## src/rtl/calc_pkg.sv

```systemverilog
// Shared constants for the calculator result path: phase codes, capture states, 7-seg glyphs.
package calc_pkg;

  // Sequence-counter values that carry the low and high result bytes
  localparam logic [2:0] PH_LO = 3'd6;
  localparam logic [2:0] PH_HI = 3'd0;

  typedef enum logic {
    WAIT_LO = 1'b0,
    WAIT_HI = 1'b1
  } cap_state_t;

  // Active-high {g,f,e,d,c,b,a}; index 0 is the rightmost entry
  localparam logic [15:0][6:0] SEG_TABLE = {
    7'h71,  // F
    7'h79,  // E
    7'h5E,  // d
    7'h39,  // C
    7'h7C,  // b
    7'h77,  // A
    7'h6F,  // 9
    7'h7F,  // 8
    7'h07,  // 7
    7'h7D,  // 6
    7'h6D,  // 5
    7'h66,  // 4
    7'h4F,  // 3
    7'h5B,  // 2
    7'h06,  // 1
    7'h3F   // 0
  };

endpackage

```

## src/rtl/hex7seg.sv

```systemverilog
// Combinational hex nibble to active-high 7-segment glyph.
module hex7seg
  import calc_pkg::*;
(
  input  logic [3:0] hex,
  output logic [6:0] seg
);

  assign seg = SEG_TABLE[hex];

endmodule

```

## src/rtl/result_display.sv

```systemverilog
// Captures the calculator's two-byte result off its phase-sequenced bus and
// multiplexes it onto a 4-digit 7-segment display with status on the decimal points.
module result_display
  import calc_pkg::*;
#(
  parameter int unsigned SCAN_DIV = 1000
) (
  input  logic        clk,
  input  logic        rst,
  input  logic [2:0]  phase_in,
  input  logic [7:0]  data_in,
  input  logic [4:0]  status_in,
  output logic [15:0] result,
  output logic [4:0]  status,
  output logic        result_valid,
  output logic        seq_err,
  output logic [6:0]  seg,
  output logic        dp,
  output logic [3:0]  dig_en
);

  localparam logic [15:0] DIV_LAST = 16'(SCAN_DIV - 1);

  cap_state_t  state, state_nx;
  logic [7:0]  lo_byte, lo_byte_nx;
  logic [4:0]  pend_status, pend_status_nx;
  logic [15:0] result_nx;
  logic [4:0]  status_nx;
  logic        result_valid_nx;
  logic        seq_err_nx;

  logic [15:0] div_cnt;
  logic [1:0]  dig_idx;
  logic [3:0]  nibble;

  // Capture FSM: state and committed outputs
  always_ff @(posedge clk) begin
    if (rst) begin
      state        <= WAIT_LO;
      lo_byte      <= '0;
      pend_status  <= '0;
      result       <= '0;
      status       <= '0;
      result_valid <= 1'b0;
      seq_err      <= 1'b0;
    end else begin
      state        <= state_nx;
      lo_byte      <= lo_byte_nx;
      pend_status  <= pend_status_nx;
      result       <= result_nx;
      status       <= status_nx;
      result_valid <= result_valid_nx;
      seq_err      <= seq_err_nx;
    end
  end

  always_comb begin
    state_nx        = state;
    lo_byte_nx      = lo_byte;
    pend_status_nx  = pend_status;
    result_nx       = result;
    status_nx       = status;
    result_valid_nx = 1'b0;
    seq_err_nx      = 1'b0;
    case (state)
      WAIT_LO: begin
        if (phase_in == PH_LO) begin
          lo_byte_nx     = data_in;
          pend_status_nx = status_in;
          state_nx       = WAIT_HI;
        end
      end
      WAIT_HI: begin
        if (phase_in == PH_HI) begin
          result_nx       = {data_in, lo_byte};
          status_nx       = pend_status;
          result_valid_nx = 1'b1;
          state_nx        = WAIT_LO;
        end else begin
          seq_err_nx = 1'b1;
          // A fresh low-byte phase restarts the capture in the same cycle as the abort
          if (phase_in == PH_LO) begin
            lo_byte_nx     = data_in;
            pend_status_nx = status_in;
            state_nx       = WAIT_HI;
          end else begin
            lo_byte_nx     = '0;
            pend_status_nx = '0;
            state_nx       = WAIT_LO;
          end
        end
      end
      default: state_nx = WAIT_LO;
    endcase
  end

  // Digit scan: dwell SCAN_DIV cycles per digit, then advance
  always_ff @(posedge clk) begin
    if (rst) begin
      div_cnt <= '0;
      dig_idx <= '0;
    end else if (div_cnt == DIV_LAST) begin
      div_cnt <= '0;
      dig_idx <= dig_idx + 2'd1;
    end else begin
      div_cnt <= div_cnt + 16'd1;
    end
  end

  // Display is driven only from committed registers, never from the input bus
  assign nibble = result[{dig_idx, 2'b00} +: 4];
  assign dig_en = 4'b0001 << dig_idx;
  assign dp     = status[4] | status[dig_idx];

  hex7seg u_hex7seg (
    .hex (nibble),
    .seg (seg)
  );

endmodule

```

## config.mk

```make
export PLATFORM = ihp-sg13g2
export DESIGN_NAME = result_display
export DESIGN_NICKNAME = d
export VERILOG_FILES = /design/src/rtl/calc_pkg.sv /design/src/rtl/hex7seg.sv /design/src/rtl/result_display.sv
export SDC_FILE = /design/constraint.sdc
export NUM_CORES = 1
export LEC_CHECK = 0
export ABC_AREA = 1
export BUFFER_PORTS_ARGS = -buffer_cell sg13g2_buf_4
export CAP_MARGIN = 20
export CORE_MARGIN = 20
export CORE_UTILIZATION = 40
export DETAILED_ROUTE_END_ITERATION = 10
export SLEW_MARGIN = 20
export SYNTH_ARGS = -nofsm -noshare
export SYNTH_HDL_FRONTEND = slang
export SYNTH_SLANG_ARGS = --single-unit
```

## constraint.sdc

```tcl
create_clock -name clk -period 3.1 [get_ports clk]
set_input_delay 0.62 -clock clk [delete_from_list [all_inputs] [get_ports clk]]
set_output_delay 0.62 -clock clk [all_outputs]
set_load 0.005 [all_outputs]
```

==> results of run 1 <==
[registers in the layout, summed over array words and instances, names as in the netlist]
name / flops
result: 16
result_valid: 1
state: 1
status: 5
dig_idx: 2
seq_err: 1
pend_status: 5
lo_byte: 8
div_cnt: 16
[final timing paths]
path	from	endpoint	slack, ns	depth (start not counted)
setup / recovery	dig_idx[1]	seg[1]	0.87	12
hold / removal	state	seq_err	0.29	2
setup reg to reg	div_cnt[0]	div_cnt[15]	1.67	7
hold reg to reg	state	seq_err	0.29	2
[cells by family after synthesis]
family          after synthesis
compound gates               85
xor+xnor                      2
buf+inv                      59
flops                        55
other cells                   1
simple gates                 98
[power by group through the flow]
| stage | logic (mW) | registers (mW) | clock network [mW] |
|---|---|---|---|
| 5_1_grt | 0.0597 | 0.972 | 0.288 |
| 3_5_place_dp | 0.0519 | 0.987 | 0 |
| 2_1_floorplan | 0.0270 | 0.985 | 0 |
| 6_report | 0.0531 | 0.973 | 0.253 |
| 3_3_place_gp | 0.0509 | 0.986 | 0 |
| 4_1_cts | 0.0521 | 0.972 | 0.264 |
[per-stage QoR]
step	setup slack, ns	hold WS, ns	utilization [%]
after global routing	0.658	0.302	54.5
after global placement	1.18	0.275	53.3
after CTS	0.884	0.286	54.5
after floorplan	1.44	0.260	-
final	0.866	0.290	54.5
after detailed placement	1.15	0.272	53.3
[per-layer routing]
| metal | part of all wire [%] | routed length [µm] | up-vias |
|---|---|---|---|
| Metal1 | - | - | 1222 |
| Metal2 | 51 | 4800 | 988 |
| Metal3 | 48 | 4470 | 24 |
| Metal4 | 1.1 | 99 | 0 |
| Metal5 | 0 | 0 | - |
[critical path: cells and delay by family, from the launching register on]
kind,cells,cell delay (ns)
AO/OA/AOI/OAI,5,0.44
AND/OR/NAND/NOR,4,0.37
buffers and inverters,3,0.34
flip-flops,1,0.22
[cell usage in the layout, fill, tap and decap left out, drive strengths merged]
master,instances
nand3,3
nor3,17
and2,1
nand2b,2
nor2b,3
xnor2,1
dfrbpq,55
xor2,1
nor4,3
nand2,24
nor2,42
o21ai,33
buf,75
tiehi,55
inv,48
a221oi,2
a22oi,20
nand3b,1
a21oi,30
nand4,2
[area by class of cell]
cell class / count / area, µm²
Tie cell: 55 / 399
Fill cell: 634 / 5020
Multi-Input combinational cell: 185 / 1670
Timing Repair Buffer: 66 / 856
Clock buffer: 9 / 131
Sequential cell: 55 / 2690
Clock inverter: 1 / 5.44
Inverter: 47 / 256
==> results.py, run 1 <==
metrics = {
    "setup_path": {
        "slowest_stage": "dfrbpq_1",
        "crit_type": "flip-flop to output port",
        "required_ns": 2.48,
        "crit_chain": "inv_1 > nor2_2 > nand2_1 > o21ai_1 > a21oi_1 > o21ai_1 > inv_1 > a21oi_2 > nor2_1 > a21oi_1 > nand2_1 > buf_4",
        "worst_setup_path_start_kind": "flip-flop",
        "critical_path_arrival_ns": 1.61,
        "worst_path_largest_cell_delay_ns": 0.22,
        "path_max_fanout": 7,
        "end_kind": "output port",
    },
    "global_routing": {
        "top_usage_layer": "Metal2",
        "grtUsageTotal_pct": 5.97,
        "grt_util_metal3_pct": 10.1,
        "grt_util_metal4_pct": 0,
        "grt_pass1_wl_um": 14600,
        "grt_overflow": 0,
        "grt_max_degree": 9,
        "antenna_found_initial": 0,
        "groute.layer.metal2.usage_pct": 14.2,
        "grt_pass1_vias": 2432,
    },
    "yosys": {
        "ys_types": 25,
        "synthCells": 300,
        "yosysMostFrequentCell": "dfrbpq_1",
        "synth_compound_area_share_pct": 17.5,
        "ys_ff_latch": 55,
        "synth_xor_xnor_area_share_pct": 0.616,
        "synth_area_leaders": "dfrbpq_1, o21ai_1, nor2_1, a21oi_1, inv_1",
        "netlist_area_um2": 4710,
        "yosysWarningCount": 1,
        "synth_top_cell_by_area": "dfrbpq_1",
        "synthSimpleGateAreaFrac_pct": 17.3,
        "synth_ff_type": "dfrbpq_1",
        "syn_area_per_cell_um2": 15.7,
        "synth_common_cells": "dfrbpq_1, inv_1, nor2_1",
        "synth_comb_area_leader": "compound AO/OA/AOI/OAI gates",
        "synth.mux.area_fraction_pct": 0,
        "yosysSeqAreaShare_pct": 57.2,
        "yosys.area.top_type_share_pct": 57.2,
    },
    "cts": {
        "clk_latency_ns": 0.23,
        "numCtsBuffers": 9,
        "cts_sinks": 55,
        "cts_setup_buffers": 0,
        "clock_path_buffers": 2,
        "cts.clk_slew.worst_paths_ns": 0.05,
        "cts_resized": 0,
        "htree_levels": 3,
        "cts_tree": "built",
        "cts-root-buf": "buf_4",
        "cts-hold-fix-buffers": 0,
    },
    "power_and_ir_drop": {
        "combPwrFrac_pct": 4.2,
        "power_density_nw_per_um2": 213,
        "fin_total_pwr_mw": 1.28,
        "p_clk_share_pct": 19.8,
        "p_leak_nw": 340,
        "switching_share_pct": 14.1,
        "peakVddDrop_v": 0.00297,
        "intPower_mw": 1.10,
        "power.switching_uw": 180,
        "seqPwrFrac_pct": 76.1,
    },
    "place": {
        "place_area_um2": 5870,
        "routabilityCongestion": 0.499,
        "place_hpwl_um": 7710,
        "port_buffers": 52,
        "dp_cells": 408,
    },
    "cells_and_area": {
        "nets": 437,
        "design_area_um2": 6010,
        "drive_above_1_share_pct": 16.3,
        "antenna_cells": 0,
        "areaGrowthSynthToFinish_pct": 27.5,
        "instances_no_fill": 418,
    },
    "die": {
        "start_util_pct": 42.7,
        "dieArea_um2": 22100,
        "die_h_um": 149,
        "die_w_um": 149,
        "tap_cells": 0,
        "fp-row-count": 27,
        "ioPinCount": 53,
        "design.core.area_um2": 11000,
    },
    "timing": {
        "rsz0062_at_grt": "false",
        "setup_viol": 0,
        "post-route-min-period_ns": 2.23,
        "finalCritPeriodShare_pct": 72.1,
        "max_slew_margin_pct": 86.7,
        "tightest_slew_ns": 0.333,
        "drv_fanout": 0,
        "fmaxAchievable_mhz": 448,
        "hold_viol": 0,
        "drv_slew": 0,
        "skew_ns": 0.00277,
        "setup-tns-final_ns": 0,
    },
    "drt": {
        "drtIter0Drc": 57,
        "via_per_inst": 5.34,
        "wirelength_um": 9370,
        "firstDrtPassIters": 4,
        "drcViolationCount": 0,
        "ant_nets": 0,
        "routed-via-count": 2234,
        "wl_per_cell_um": 22.4,
    },
    "outcome": {
        "status": "finished, final reports clean",
    },
    "flow_run": {
        "maxCapViolCount": 0,
    },
    "min_path": {
        "hp-class": "flip-flop to flip-flop",
    },
}
(Power assumes the default switching activity.)
==> inputs of run 2 (changes only) <==
==> constraint.sdc (replaced) <==
create_clock -name clk -period 2.3 [get_ports clk]
set_input_delay 0.46 -clock clk [delete_from_list [all_inputs] [get_ports clk]]
set_output_delay 0.46 -clock clk [all_outputs]
set_load 0.005 [all_outputs]
==> run 2 against run 1 <==
First-iteration DRC count grew 54%. Via count shrank 0.31%. Worst setup slack lost 0.62 ns. Critical endpoint unchanged. Highest routed layer unchanged.
==> results.py, run 2 (same netlist as run 1, synthesis figures left out) <==
metrics = {
    "setup_path": {
        "required_ns": 1.84,
        "critical_path_arrival_ns": 1.60,
        "r2r_end": "div_cnt[13]",
        "worst_setup_path_endpoint": "seg[1]",
        "r2r_slack_ns": 0.86,
        "crit_type": "flip-flop to output port",
        "crit_chain": "inv_1 > nor2_2 > nand2_1 > o21ai_1 > a21oi_1 > o21ai_1 > inv_1 > a21oi_2 > nor2_1 > a21oi_1 > nand2_1 > buf_4",
        "reg2reg_depth": 8,
        "worst-path-stages": 12,
        "cp.buffers_inverters": 3,
        "slowest_stage": "dfrbpq_1",
        "path_max_fanout": 7,
        "cp_top_family": "compound AO/OA/AOI/OAI gates",
        "worst_path_largest_cell_delay_ns": 0.23,
        "worst_setup_path_start_kind": "flip-flop",
        "crit_start": "dig_idx[1]",
        "r2r_start": "div_cnt[0]",
        "end_kind": "output port",
    },
    "drt": {
        "routed-via-count": 2227,
        "via_per_inst": 5.33,
        "wl_per_cell_um": 22.4,
        "firstDrtPassIters": 4,
        "drcViolationCount": 0,
        "ant_nets": 0,
        "wirelength_um": 9360,
        "drtIter0Drc": 88,
    },
    "cts": {
        "numCtsBuffers": 9,
        "cts_sinks": 55,
        "cts_tree": "built",
        "cts-hold-fix-buffers": 0,
        "cts_resized": 0,
        "cts_setup_buffers": 0,
        "clock_path_buffers": 2,
        "clk_latency_ns": 0.23,
        "cts.clk_slew.worst_paths_ns": 0.05,
        "cts-root-buf": "buf_4",
        "htree_levels": 3,
    },
    "die": {
        "dieArea_um2": 22100,
        "design.core.area_um2": 11000,
        "fp-row-count": 27,
        "ioPinCount": 53,
        "die_h_um": 149,
        "tap_cells": 0,
        "start_util_pct": 42.7,
        "die_w_um": 149,
    },
    "power_and_ir_drop": {
        "p_leak_nw": 342,
        "fin_total_pwr_mw": 1.73,
        "power_density_nw_per_um2": 288,
        "peakVddDrop_v": 0.00322,
    },
    "global_routing": {
        "grt_overflow": 0,
        "antenna_found_initial": 0,
        "grt_util_metal4_pct": 0,
        "grt_pass1_vias": 2387,
        "grt_max_degree": 9,
        "groute.layer.metal2.usage_pct": 14.1,
        "grt_pass1_wl_um": 14500,
        "grtUsageTotal_pct": 5.90,
        "grt_util_metal3_pct": 9.99,
        "top_usage_layer": "Metal2",
    },
    "timing": {
        "post-route-min-period_ns": 2.06,
        "skew_ns": 0.00343,
        "max_slew_margin_pct": 86.7,
        "drv_fanout": 0,
        "hold_viol": 0,
        "fmaxAchievable_mhz": 487,
        "setup-tns-final_ns": 0,
        "tightest_slew_ns": 0.332,
        "drv_slew": 0,
        "setup_viol": 0,
        "rsz0062_at_grt": "false",
        "setup_slack_ns": 0.245,
        "finalCritPeriodShare_pct": 89.4,
    },
    "place": {
        "routabilityCongestion": 0.499,
        "post-place-ws_ns": 0.507,
        "port_buffers": 52,
        "place_hpwl_um": 7590,
        "place_area_um2": 5870,
    },
    "cells_and_area": {
        "drive_above_1_share_pct": 16.3,
        "mostFrequentLayoutCell": "buf_4",
        "reg_top3": "div_cnt x16, result x16, lo_byte x8",
        "design_area_um2": 6010,
        "nets": 437,
        "antenna_cells": 0,
        "areaGrowthSynthToFinish_pct": 27.5,
        "layout_common_cells": "buf_4, dfrbpq_1, tiehi",
    },
    "min_path": {
        "hp-class": "flip-flop to flip-flop",
    },
    "flow_run": {
        "maxCapViolCount": 0,
    },
    "outcome": {
        "status": "finished, final reports clean",
    },
}
[run 2: metrics by stage]
stage          hold slack [ns]  std cells  utilization (%)
2_1_floorplan            0.260        354                -
3_3_place_gp             0.275        408             53.3
3_5_place_dp             0.272        408             53.3
4_1_cts                  0.286        418             54.5
5_1_grt                  0.302        418             54.5
6_report                 0.289        418             54.5
[run 2: tightest hold or removal path: stages (launching register included)]
cell and delay (ns):
dfrbpq_1 0.19, inv_1 0.03, nor3_1 0.03
[run 2: layout make-up]
class | instances | area (µm²)
clock buffer | 9 | 131
clock inverter | 1 | 5.44
timing repair buffer | 66 | 856
sequential | 55 | 2690
tie | 55 | 399
fill | 628 | 5020
multi-input combinational | 185 | 1670
inverter | 47 | 256
[run 2: layer usage]
metal | wire length (µm) | share of wire [%]
Metal2 | 4720 | 50
Metal3 | 4470 | 48
Metal4 | 165 | 1.8
Metal5 | 0 | 0
[run 2: power breakdown]
group	internal [mW]	total (mW)	switching, mW
logic	0.0293	0.0713	0.0420
registers	1.30	1.31	0.00619
clock network	0.146	0.348	0.201
total	1.48	1.73	0.249
[run 2: worst min path at each step]
stage,from,to,slack (ns),cells past startpoint
after floorplan,div_cnt[0],div_cnt[0],0.26,1
after global placement,state,seq_err,0.28,2
after detailed placement,state,seq_err,0.27,2
after CTS,state,seq_err,0.29,2
after global routing,state,seq_err,0.30,2
final,state,seq_err,0.29,2
==> inputs of run 3 (changes only) <==
--- a/config.mk
+++ b/config.mk
@@ -8,9 +8,9 @@
 export ABC_AREA = 1
 export BUFFER_PORTS_ARGS = -buffer_cell sg13g2_buf_4
 export CAP_MARGIN = 20
-export CORE_MARGIN = 20
 export CORE_UTILIZATION = 40
 export DETAILED_ROUTE_END_ITERATION = 10
+export REMOVE_ABC_BUFFERS = 1
 export SLEW_MARGIN = 20
 export SYNTH_ARGS = -nofsm -noshare
 export SYNTH_HDL_FRONTEND = slang
==> run 3 against run 2 <==
Die area decreased by 6.6%. Routed wire length decreased by 7.5%. Power decreased by 0.41%. Critical path depth unchanged. First-iteration DRC count decreased by 39%. Cell count increased by 0.48%.
==> results.py, run 3 (same netlist as run 1, synthesis figures left out) <==
metrics = {
    "outcome": {
        "status": "finished, final reports clean",
    },
    "drt": {
        "wl_per_cell_um": 20.6,
        "drtIter0Drc": 54,
        "drcViolationCount": 0,
        "firstDrtPassIters": 4,
        "routed-via-count": 2214,
        "ant_nets": 0,
        "wirelength_um": 8650,
        "via_per_inst": 5.27,
    },
    "die": {
        "tap_cells": 0,
        "die_w_um": 144,
        "design.core.area_um2": 11400,
        "fp-row-count": 28,
        "start_util_pct": 41.2,
        "die_h_um": 144,
        "dieArea_um2": 20600,
        "ioPinCount": 53,
    },
    "global_routing": {
        "grt_pass1_vias": 2348,
        "grt_max_degree": 9,
        "grtUsageTotal_pct": 5.96,
        "grt_overflow": 0,
        "antenna_found_initial": 0,
        "grt_pass1_wl_um": 13700,
    },
    "cells_and_area": {
        "nets": 439,
        "design_area_um2": 6020,
        "drive_above_1_share_pct": 16.2,
        "mostFrequentLayoutCell": "buf_4",
        "antenna_cells": 0,
        "fill_cells": 656,
        "reg_top3": "div_cnt x16, result x16, lo_byte x8",
        "final_util_pct": 52.7,
        "layout_common_cells": "buf_4, dfrbpq_1, tiehi",
        "areaGrowthSynthToFinish_pct": 27.9,
    },
    "cts": {
        "cts_resized": 0,
        "cts_tree": "built",
        "cts.clk_slew.worst_paths_ns": 0.05,
        "cts_sinks": 55,
        "clk_latency_ns": 0.23,
        "numCtsBuffers": 9,
        "cts-root-buf": "buf_4",
        "clock_path_buffers": 2,
        "cts_setup_buffers": 0,
        "cts-hold-fix-buffers": 0,
        "htree_levels": 3,
    },
    "place": {
        "port_buffers": 52,
        "routabilityCongestion": 0.498,
        "place_hpwl_um": 7040,
        "place_area_um2": 5890,
    },
    "setup_path": {
        "cp_top_family": "compound AO/OA/AOI/OAI gates",
        "end_kind": "output port",
        "crit_type": "flip-flop to output port",
        "crit_chain": "inv_1 > nor2_2 > nand2_1 > o21ai_1 > a21oi_1 > o21ai_1 > inv_1 > a21oi_2 > nor2_1 > a21oi_1 > nand2_1 > buf_4",
        "critical_path_arrival_ns": 1.57,
        "required_ns": 1.84,
        "worst_path_largest_cell_delay_ns": 0.22,
        "worst_setup_path_start_kind": "flip-flop",
        "path_max_fanout": 7,
        "cp.buffers_inverters": 3,
        "slowest_stage": "dfrbpq_1",
    },
    "timing": {
        "rsz0062_at_grt": "false",
        "setup_viol": 0,
        "post-route-min-period_ns": 2.03,
        "skew_ns": 0.00410,
        "drv_slew": 0,
        "hold_viol": 0,
        "setup-tns-final_ns": 0,
        "fmaxAchievable_mhz": 491,
        "max_slew_margin_pct": 84.5,
        "drv_fanout": 0,
        "tightest_slew_ns": 0.388,
        "finalCritPeriodShare_pct": 88.5,
    },
    "power_and_ir_drop": {
        "peakVddDrop_v": 0.00307,
        "p_leak_nw": 366,
        "power_density_nw_per_um2": 286,
    },
    "min_path": {
        "hp-class": "flip-flop to flip-flop",
    },
    "flow_run": {
        "maxCapViolCount": 0,
    },
}
run 3: power breakdown:
group / switching [mW] / internal, mW / total [mW]
Clock: 0.195 / 0.146 / 0.341
Sequential: 0.00568 / 1.30 / 1.31
Combinational: 0.0407 / 0.0297 / 0.0705
run 3: layout make-up:
class                           count  area, µm²  area share, %
Clock buffer                        9        131           2.17
Clock inverter                      1       5.44         0.0904
Inverter                           47        256           4.25
Multi-Input combinational cell    185       1670           27.7
Sequential cell                    55       2690           44.7
Tie cell                           55        399           6.63
Timing Repair Buffer               68        871           14.5
run 3: worst register-to-register path, stage delays in order, from the launching register on:
cell and delay [ns]:
dfrbpq_1 0.21, nand3_1 0.19, nor3_2 0.17, nand4_1 0.23, nor3_2 0.18, nand3_1 0.16
nand2b_2 0.05, nor2b_2 0.09
run 3: final timing paths:
kind         depth (start not counted)  slack (ns)           to       start
max                                 12        0.27       seg[1]  dig_idx[1]
min                                  1        0.30   div_cnt[0]  div_cnt[0]
max reg2reg                          7        0.92  div_cnt[15]  div_cnt[0]
min reg2reg                          1        0.30   div_cnt[0]  div_cnt[0]
run 3: layer usage:
layer,up-vias,wire (µm),global-route usage [%]
Metal1,1226,-,-
Metal2,965,4390,13.7
Metal3,23,4130,10.4
Metal4,0,142,0.182
Metal5,-,0,0
run 3: per-stage QoR:
stage | cells | setup WS (ns) | power [mW] | hold slack [ns]
after global routing | 420 | 0.0580 | 1.78 | 0.321
after detailed placement | 410 | 0.542 | 1.40 | 0.279
after CTS | 420 | 0.262 | 1.73 | 0.295
after global placement | 410 | 0.589 | 1.40 | 0.272
final | 420 | 0.265 | 1.72 | 0.295
after floorplan | 342 | 0.334 | 1.36 | 0.260
